## src/rtl/spi_frame_sequencer.sv

```systemverilog
// Splits a 14-bit word into two SPI bytes (high first) under one ss window and reassembles the echoed bytes.
// Frame takes 1+SS_SETUP+1+T_hi+GAP_CYCLES+1+T_lo+1 cycles; o_ready only in IDLE, no request queuing.
module spi_frame_sequencer #(
  parameter int SS_SETUP   = 2,
  parameter int GAP_CYCLES = 4,
  parameter int TIMEOUT    = 4096
) (
  input  logic        clk,
  input  logic        reset,
  input  logic        i_valid,
  input  logic [13:0] i_data,
  output logic        o_ready,
  output logic        o_start,
  output logic [7:0]  o_tx_data,
  input  logic        i_done,
  input  logic [7:0]  i_rx_data,
  output logic        ss,
  output logic [13:0] o_rx_word,
  output logic        o_rx_valid,
  output logic        o_match,
  output logic        o_err,
  output logic [2:0]  o_state
);

  typedef enum logic [2:0] {
    IDLE      = 3'd0,
    SEND_HIGH = 3'd1,
    WAIT_HIGH = 3'd2,
    SEND_LOW  = 3'd3,
    WAIT_LOW  = 3'd4,
    SETUP     = 3'd5,
    GAP       = 3'd6,
    FINISH    = 3'd7
  } state_t;

  // Zero-length setup/gap/timeout are clamped to one cycle.
  localparam int SETUP_N   = (SS_SETUP < 1) ? 1 : SS_SETUP;
  localparam int GAP_N     = (GAP_CYCLES < 1) ? 1 : GAP_CYCLES;
  localparam int TO_N      = (TIMEOUT < 1) ? 1 : TIMEOUT;
  localparam int PHASE_MAX = (SETUP_N > GAP_N) ? SETUP_N : GAP_N;
  localparam int PW        = $clog2(PHASE_MAX + 1);
  localparam int TW        = $clog2(TO_N + 1);

  localparam logic [PW-1:0] SETUP_LAST = PW'(SETUP_N - 1);
  localparam logic [PW-1:0] GAP_LAST   = PW'(GAP_N - 1);
  localparam logic [TW-1:0] TO_LAST    = TW'(TO_N - 1);

  state_t        state;
  state_t        state_nxt;
  logic [PW-1:0] phase_cnt;
  logic [TW-1:0] to_cnt;
  logic [13:0]   tx_word;
  logic [7:0]    rx_hi;
  logic [7:0]    rx_lo;

  logic ld_tx;
  logic ld_hi_byte;
  logic ld_lo_byte;
  logic cap_hi;
  logic cap_lo;
  logic abort;
  logic finish;

  always_ff @(posedge clk or posedge reset) begin
    if (reset) begin
      state <= IDLE;
    end else begin
      state <= state_nxt;
    end
  end

  always_comb begin
    state_nxt  = state;
    ld_tx      = 1'b0;
    ld_hi_byte = 1'b0;
    ld_lo_byte = 1'b0;
    cap_hi     = 1'b0;
    cap_lo     = 1'b0;
    abort      = 1'b0;
    finish     = 1'b0;
    case (state)
      IDLE: begin
        if (i_valid) begin
          ld_tx     = 1'b1;
          state_nxt = SETUP;
        end
      end
      SETUP: begin
        if (phase_cnt == SETUP_LAST) begin
          ld_hi_byte = 1'b1;
          state_nxt  = SEND_HIGH;
        end
      end
      SEND_HIGH: state_nxt = WAIT_HIGH;
      WAIT_HIGH: begin
        // A done arriving in the last allowed cycle still completes the byte.
        if (i_done) begin
          cap_hi    = 1'b1;
          state_nxt = GAP;
        end else if (to_cnt == TO_LAST) begin
          abort     = 1'b1;
          state_nxt = IDLE;
        end
      end
      GAP: begin
        if (phase_cnt == GAP_LAST) begin
          ld_lo_byte = 1'b1;
          state_nxt  = SEND_LOW;
        end
      end
      SEND_LOW: state_nxt = WAIT_LOW;
      WAIT_LOW: begin
        if (i_done) begin
          cap_lo    = 1'b1;
          state_nxt = FINISH;
        end else if (to_cnt == TO_LAST) begin
          abort     = 1'b1;
          state_nxt = IDLE;
        end
      end
      FINISH: begin
        finish    = 1'b1;
        state_nxt = IDLE;
      end
      default: state_nxt = IDLE;
    endcase
  end

  always_ff @(posedge clk or posedge reset) begin
    if (reset) begin
      phase_cnt <= '0;
    end else if ((state == SETUP || state == GAP) && state_nxt == state) begin
      phase_cnt <= phase_cnt + PW'(1);
    end else begin
      phase_cnt <= '0;
    end
  end

  always_ff @(posedge clk or posedge reset) begin
    if (reset) begin
      to_cnt <= '0;
    end else if ((state == WAIT_HIGH || state == WAIT_LOW) && state_nxt == state) begin
      to_cnt <= to_cnt + TW'(1);
    end else begin
      to_cnt <= '0;
    end
  end

  always_ff @(posedge clk or posedge reset) begin
    if (reset) begin
      tx_word   <= '0;
      o_tx_data <= '0;
      rx_hi     <= '0;
      rx_lo     <= '0;
    end else begin
      if (ld_tx) begin
        tx_word <= i_data;
      end
      // Loaded on entry to SEND so the byte is stable from o_start until done.
      if (ld_hi_byte) begin
        o_tx_data <= {2'b00, tx_word[13:8]};
      end else if (ld_lo_byte) begin
        o_tx_data <= tx_word[7:0];
      end
      if (cap_hi) begin
        rx_hi <= i_rx_data;
      end
      if (cap_lo) begin
        rx_lo <= i_rx_data;
      end
    end
  end

  always_ff @(posedge clk or posedge reset) begin
    if (reset) begin
      ss         <= 1'b1;
      o_rx_word  <= '0;
      o_rx_valid <= 1'b0;
      o_match    <= 1'b0;
      o_err      <= 1'b0;
    end else begin
      o_rx_valid <= finish;
      o_err      <= abort;
      if (ld_tx) begin
        ss <= 1'b0;
      end else if (abort || finish) begin
        ss <= 1'b1;
      end
      if (finish) begin
        o_rx_word <= {rx_hi[5:0], rx_lo};
        o_match   <= ({rx_hi[5:0], rx_lo} == tx_word) && (rx_hi[7:6] == 2'b00);
      end
    end
  end

  assign o_ready = (state == IDLE);
  assign o_start = (state == SEND_HIGH) || (state == SEND_LOW);
  assign o_state = state;

endmodule

```

## config.mk

```make
export PLATFORM = asap7
export DESIGN_NAME = spi_frame_sequencer
export DESIGN_NICKNAME = d
export VERILOG_FILES = /design/src/rtl/spi_frame_sequencer.sv
export SDC_FILE = /design/constraint.sdc
export NUM_CORES = 1
export LEC_CHECK = 0
export BUFFER_PORTS_ARGS = -buffer_cell BUFx3_ASAP7_75t_R
export CORE_ASPECT_RATIO = 0.7
export CORE_MARGIN = 0.5
export CORE_UTILIZATION = 45
export CORNER = BC
export CTS_BUF_LIST = BUFx4_ASAP7_75t_R
export CTS_CLUSTER_DIAMETER = 5
export DETAILED_ROUTE_END_ITERATION = 8
export PLACE_DENSITY = 0.66
export SLEW_MARGIN = 20
export SYNTH_ARGS = -nofsm -noshare
export SYNTH_HDL_FRONTEND = slang
export SYNTH_SLANG_ARGS = --single-unit
```

## constraint.sdc

```tcl
# times in ps, capacitances in fF
create_clock -name clk -period 590 [get_ports clk]
set_clock_uncertainty 10 [all_clocks]
set_input_delay 118 -clock clk [delete_from_list [all_inputs] [get_ports clk]]
set_output_delay 118 -clock clk [all_outputs]
set_load 10 [all_outputs]
```

; ---- Yosys cells after proc, flatten, opt, wreduce, memory -nomap -nowiden
; Cells that the tools add are included.
[totals]
input_bits = 26
output_inout_bits = 31
ff_bits = 75
elab_cells = 64
[op_classes]
n_eq_ne = 12
n_mux = 26
n_reduce_logical = 12
addsub = 2
[ops]
columns = cell, n
row1 = $pmux 3 s8, 1
row2 = $mux 3, 7
row3 = $mux 8, 2
row4 = $mux 1, 15
row5 = $eq 14x14->1, 1
row6 = $add 13x1->13 const B, 1
row7 = $eq 13x12->1 const B, 1
row8 = $mux 13, 1
row9 = $eq 3x3->1 const B, 4
row10 = $eq 3x2->1 const B, 3
row11 = $eq 3x1->1 const B, 2
row12 = $logic_or 1x1->1, 4
row13 = $reduce_bool 2->1, 2
row14 = $add 3x1->3 const B, 1
row15 = $eq 3x3->1, 1
row16 = $logic_and 1x1->1, 3
row17 = $logic_not 3->1, 1
row18 = $logic_not 2->1, 1
row19 = $reduce_or 2->1, 1

; ---- Depth between registers and ports, before layout
; Gate-level depths: netlist of run 1.
[logic_depth]
word_depth = 7
depth_mapped = 8
depth_no_buf = 5

; ---- Least setup slack after synthesis of run 1
; No wires, ideal clock.
[synth_path]
kind = input -> register
from = input i_done
to = register rx_lo[0]
path_buffers = 3
setup_time_ps = 14.7
required_time_ps = 565.3
t_arrival_ps = 238.6
path_stages = 7
path_slack_ps = 326.7
cell_sequence = BUFx4 -> INVx1 -> OR3x1 -> BUFx2 -> BUFx2 -> NAND2x1 -> OA21x2
[synth_between]
elab_chain_cells = 2
[synth_rtl]
columns = item, line
row1 = from (decl), 15  ; input logic i_done,
row2 = $mux 1, 113  ; if (i_done) begin
row3 = $mux 1, 81  ; case (state)
row4 = to (signal assigned), 169  ; rx_lo <= i_rx_data;
row5 = to (decl), 54  ; logic [7:0] rx_lo;
; Every way passes these cells.
; A chain may end at the register's enable or synchronous reset.

; ---- Final worst setup path of run 1
[layout_path]
from = register state[0], in the netlist o_state[0]
to = output o_start
[layout_between]
elab_chain_cells = 2
word_cells_on_any_way = 3
classes_between = eq/ne (2) / reduce/logical (1)
[layout_rtl]
columns = item, line
row1 = from (decl), 48  ; state_t state;
row2 = from (signal assigned), 68  ; state <= state_nxt;
row3 = $eq 3x1->1 / $eq 3x2->1 (equally long branches), 197  ; assign o_start = (state == SEND_HIGH) || (state == SEND_LOW);
row4 = $logic_or 1x1->1 (*), 197
row5 = to (decl), 13  ; output logic o_start,
; Every way passes the cells marked *; elsewhere a longest branch is shown, timed or not.

==> reports/metrics.yaml, run 1 <==
outcome: "complete, no violations"
rsz0062_at_grt: "false"
ys_seq_area_share_pct: 52.5
synth-simple-area-share_pct: 20.8
start_util_pct: 46.5
drtIter0Drc: 103
p_leak_nw: 32.8
die-area_um2: 144
critPathCaptureType: "output port"
synth.top_cells.by_area: "DFFASRHQNx1, OA21x2, NAND2x1"
ir_drop_uv: 2770
pin_count: 57
design.core.area_um2: 116
rows: 33
ant_nets: 0
rrSetupSlack_ps: 323
clk_pin_slew_ps: 18
yosysWarnings: 1
critical_path.max_fanout: 14
cts_hold_buf: 0
relSlewSlack_pct: 40.7
finalHoldViolations: 0
synth_top_area_share_pct: 52.5
fp.dieW_um: 14.1
power_uw: 971
synth_cell_type_count: 32
synth_xor_area_share_pct: 6.81
drive_gt1_share_pct: 38.9
cpMaxStageDelayCell: "DFFASRHQNx1"
post_dp_cell_area_um2: 63.0
grt_pass1_wl_um: 1480
cts_tree: "built"
min_period_ps: 320
hold_path.startpoint: "o_tx_data[7]"
dpl.hpwl_um: 675
cp_num_buf_inv: 2
port_buffers: 56
post_cts_resized: 0
via_count: 3424
finalSetupViolCount: 0
numCtsBuffers: 9
gp_congestion: 0.507
final_cells: 541
cts_sinks: 75
syn_inst: 344
worstReg2RegStart: "o_state[0]"
synth.avg_cell_area_um2: 0.158
yosysTopAreaCell: "DFFASRHQNx1"
final_nets: 496
synthFlopType: "DFFASRHQNx1"
drc: 0
gr-total-overflow: 0
syn-cell-area_um2: 54.2
routed_wl_um: 919
synth_seq_cells: 75
synth_fa_ha_area_share_pct: 0
drtPass1Iterations: 4
numPlacedInstances: 525
clk_latency_ps: 48
hold_class: "flop to flop"
arrival_ps: 192
die_y_um: 10.2
p_per_area_mw_per_mm2: 15100
critPathKind: "flop to output port"
synthTopCellsByCount: "DFFASRHQNx1, NAND2x1, OA21x2"
n_antenna_cell: 0
first_global_vias: 2983
async_reset_ff_share_pct: 100
grt_usage_pct: 8.45
grt_max_degree: 71
critPathMaxStageDelay_ps: 74
area_growth_pct: 19.0
tightest_slew_ps: 190
crit_chain: "INVx1 -> AND2x2 -> BUFx3"
nFillCells: 626
setup_tns_ps: 0
max_freq_mhz: 3120
post-route-period-util_pct: 54.3
drv_cap: 0
synth_comb_area_leader: "simple AND/OR/NAND/NOR gates"
yosysMostFrequentCell: "DFFASRHQNx1"
htreeDepth: 3
slew_violations: 0
cts_setup_buffers: 0
synth_compound_area_share_pct: 14.4
avgViaCountPerCell: 6.33
final_util_pct: 55.4
fin_area_um2: 64.5
cts_root_buf: "BUFx4"
startpoint_type: "flop"
clock_path_buffers: 2
wl_per_cell_um: 1.70
cpLargestDelayFamily: "flip-flops"
startpoint: "o_state[0]"
worstPathRequired_ps: 462
final timing paths:
kind / depth (start not counted) / to
min: 1 / o_tx_data[7]
max: 3 / o_start
min in group asynchronous: 2 / o_err
max in group asynchronous: 3 / tx_word[0]
min reg2reg: 1 / o_tx_data[7]
max reg2reg: 4 / o_match
flip-flops by register name, indices dropped and copies added, names as in the netlist:
name and cells:
rx_hi 8, o_tx_data 8, tx_word 14, rx_lo 8, ss 1, o_match 1, to_cnt 13, o_err 1
o_rx_valid 1, o_rx_word 14, phase_cnt 3, o_state 3
per-stage QoR:
step | hold WS [ps] | setup slack (ps)
2_1_floorplan | 31.9 | 265
3_3_place_gp | 34.0 | 323
3_5_place_dp | 33.2 | 321
4_1_cts | 34.2 | 269
5_1_grt | 35.5 | 261
6_report | 34.0 | 270
power breakdown:
part	leakage [nW]	internal, mW	switching, mW
clock	1.10	0.0461	0.0722
sequential	8.78	0.282	0.0753
combinational	22.9	0.240	0.256
total	32.8	0.568	0.403
cell families after synthesis:
kind of cell | Yosys count
xor+xnor | 23
flops | 75
buf+inv | 52
simple gates | 119
compound gates | 74
other cells | 1
layout by cell type (no fill, tap or decap), types with 3 or more instances in the layout:
master       netlist  layout
OA21x2            58      58
AO21x1             4       4
AND4x1             6       6
DFFASRHQNx1       75      75
BUFx4              1      10
TIEHIx1            1      75
NAND2x1           66      66
AND3x1             7       7
AND2x4             5       5
OA211x2            5       5
AND2x2             7       7
XOR2x2             6       6
INVx1             36      35
OR4x1              3       3
AND3x2             5       5
NOR2x1             3       3
XNOR2x2           17      17
OR3x1              6       6
OAI21x1            3       3
OR3x4              3       3
BUFx3              1      57
layout make-up:
cell class	instances	area, um^2	share of cell area (%)
repair buffers	57	4.99	7.73
clock inverters	6	0.481	0.746
tie cells	75	3.28	5.09
well taps	66	1.92	2.98
multi-input cells	216	22.8	35.3
clock buffers	10	1.02	1.58
inverters	36	1.59	2.46
flip-flops and latches	75	28.4	44.1
worst register-to-register path, delay by kind of cell, from the launching register on:
| family | cells | stage delay (ps) |
|---|---|---|
| and+or+nand+nor | 2 | 81 |
| buffers and inverters | 1 | 78 |
| AOI/OAI and AO/OA | 1 | 12 |
| DFF | 1 | 74 |
metal layers:
metal / wire length, um / global-route usage (%)
M7: 0 / 0
M6: 0 / 0
M5: 23 / 2.30
M4: 90 / 3.23
M3: 395 / 14.1
M2: 410 / 22.5
Power figures use the tool's default switching activity.
==> inputs of run 2 (changes only) <==
Settings changed: PLACE_DENSITY 0.66 to 0.69.
Clock period 590 ps to 281 ps, I/O delays scaled along.
==> reports/metrics.yaml, run 2 (synthesis gave the netlist of run 1 again) <==
outcome: "complete, no violations"
drtIter0Drc: 93  # -9.7%
worstPathRequired_ps: 215  # -247 ps
avgViaCountPerCell: 6.39  # +0.97%
largestRegisters: "o_rx_word: 14 flops, tx_word: 14 flops, to_cnt: 13 flops"
cts_sinks: 75  # unchanged
port_buffers: 56  # unchanged
design.core.area_um2: 116  # unchanged
gp_congestion: 0.537  # +5.8%
regArea_um2: 28.4  # unchanged
gr-total-overflow: 0  # unchanged
post-route-period-util_pct: 91.7
grt_usage_pct: 8.34  # -0.11 points
p_leak_nw: 33.4  # +1.7%
routed_wl_um: 919  # unchanged
tightest_slew_ps: 108  # -82.2 ps
cts_root_buf: "BUFx4"
setup_tns_ps: 0  # unchanged
clk_pin_slew_ps: 18  # about the same
rsz0062_at_grt: "false"
startpoint: "o_state[0]"
min_period_ps: 258
worstReg2RegStart: "to_cnt[1]"
finalSetupViolCount: 0  # unchanged
post_cts_resized: 0  # unchanged
multi_input_area_um2: 22.8  # unchanged
die-area_um2: 144  # unchanged
critical_path.max_fanout: 14  # unchanged
ir_drop_uv: 5910  # +110%
via_count: 3502  # +2.3%
finalHoldViolations: 0  # unchanged
nFillCells: 632  # +0.96%
hold_class: "input port to flop"
first_global_vias: 3023  # +1.3%
dpl.hpwl_um: 684  # +1.4%
numPlacedInstances: 531  # +1.1%
wl_m2_um: 413  # +0.73%
drv_cap: 0  # unchanged
max_freq_mhz: 3880
area_growth_pct: 20.1
drive_gt1_share_pct: 39.8  # +0.89 points
critPathKind: "flop to output port"
critPathCaptureType: "output port"
htreeDepth: 3  # unchanged
final_nets: 503  # +1.4%
wl_m3_um: 388  # -1.8%
arrival_ps: 191  # about the same
wl_m4_um: 96  # +6.7%
wl_per_cell_um: 1.68  # -1.3%
start_util_pct: 46.5  # unchanged
drc: 0  # unchanged
crit_path_end: "o_start"
ant_nets: 0  # unchanged
numCtsBuffers: 9  # unchanged
grt_pass1_wl_um: 1480  # -0.34%
relSlewSlack_pct: 66.4  # +26 points
slew_violations: 0  # unchanged
reg2reg_depth: 5  # +1
pin_count: 57  # unchanged
rrSetupSlack_ps: 27  # -296 ps
fp.dieW_um: 14.1  # unchanged
p_per_area_mw_per_mm2: 31400  # +110%
die_y_um: 10.2  # unchanged
startpoint_type: "flop"
final_cell_mix: "DFFASRHQNx1, TIEHIx1, NAND2x1"
grt_max_degree: 35  # -51%
rows: 33  # unchanged
drtPass1Iterations: 2  # -2
clk_latency_ps: 47  # -2 ps
clock_path_buffers: 2  # unchanged
whs_ps: 11.0  # -23.0 ps
r2r_end: "to_cnt[5]"
cts_tree: "built"
final_cells: 548  # +1.3%
n_antenna_cell: 0  # unchanged
## run 2: cell types whose count changed in the layout (fill, tap and decap cells not counted)
cell    change
BUFx2       +1
INVx2       +3
BUFx3       +5
INVx3       -2
BUFx6f      +1
INVx5       -1
## run 2: metrics by stage
step	instance area, um^2	utilization (%)	worst slack [ps]	total power, mW
5_1_grt	65.1	55.9	14.6	2.10
4_1_cts	65.0	55.8	22.3	2.05
2_1_floorplan	57.4	-	17.5	1.65
3_5_place_dp	63.6	54.6	33.1	1.82
6_report	65.1	55.9	23.4	2.04
3_3_place_gp	63.6	54.6	36.3	1.81
## run 2: how the worst min path moves through the flow
stage                       startpoint      endpoint  slack, ps  cells after the start
final                       i_data[10]   tx_word[10]         11                      2
after global routing        i_data[10]   tx_word[10]          8                      2
after CTS                        reset         o_err        0.5                      2
after detailed placement  o_tx_data[7]  o_tx_data[7]         34                      1
after global placement    o_tx_data[7]  o_tx_data[7]         35                      1
after floorplan           o_tx_data[6]  o_tx_data[6]         32                      1
## run 2: final cells by class
class	count	area share, %
clock inverters	6	0.627
well taps	66	2.96
repair buffers	64	8.67
flip-flops and latches	75	43.7
inverters	36	2.44
tie cells	75	5.04
multi-input cells	216	35.0
clock buffers	10	1.57
## run 2: timing repair
action,4_1_cts,5_1_grt
setup endpoints to repair,0,0
hold buffers,0,1
hold endpoints to repair,0,3
setup buffers,0,0
## run 2: critical path, cell delays in order, from the launching register on
cell         delay, ps
DFFASRHQNx1         74
INVx1               27
AND2x2              21
BUFx3               21
## run 2: routing by layer
metal | up-vias | global-route usage [%] | share of wire [%]
M6 | 0 | 0 | 0
M1 | 1312 | - | -
M2 | 1931 | 22.1 | 45
M3 | 228 | 13.9 | 42
M7 | - | 0 | 0
M5 | 0 | 2.09 | 2.3
M4 | 31 | 3.42 | 10
## run 2: power breakdown
part / internal [mW] / switching [mW] / total [mW]
logic: 0.511 / 0.554 / 1.07
clock network: 0.0937 / 0.142 / 0.235
registers: 0.592 / 0.150 / 0.742
total: 1.20 / 0.846 / 2.04
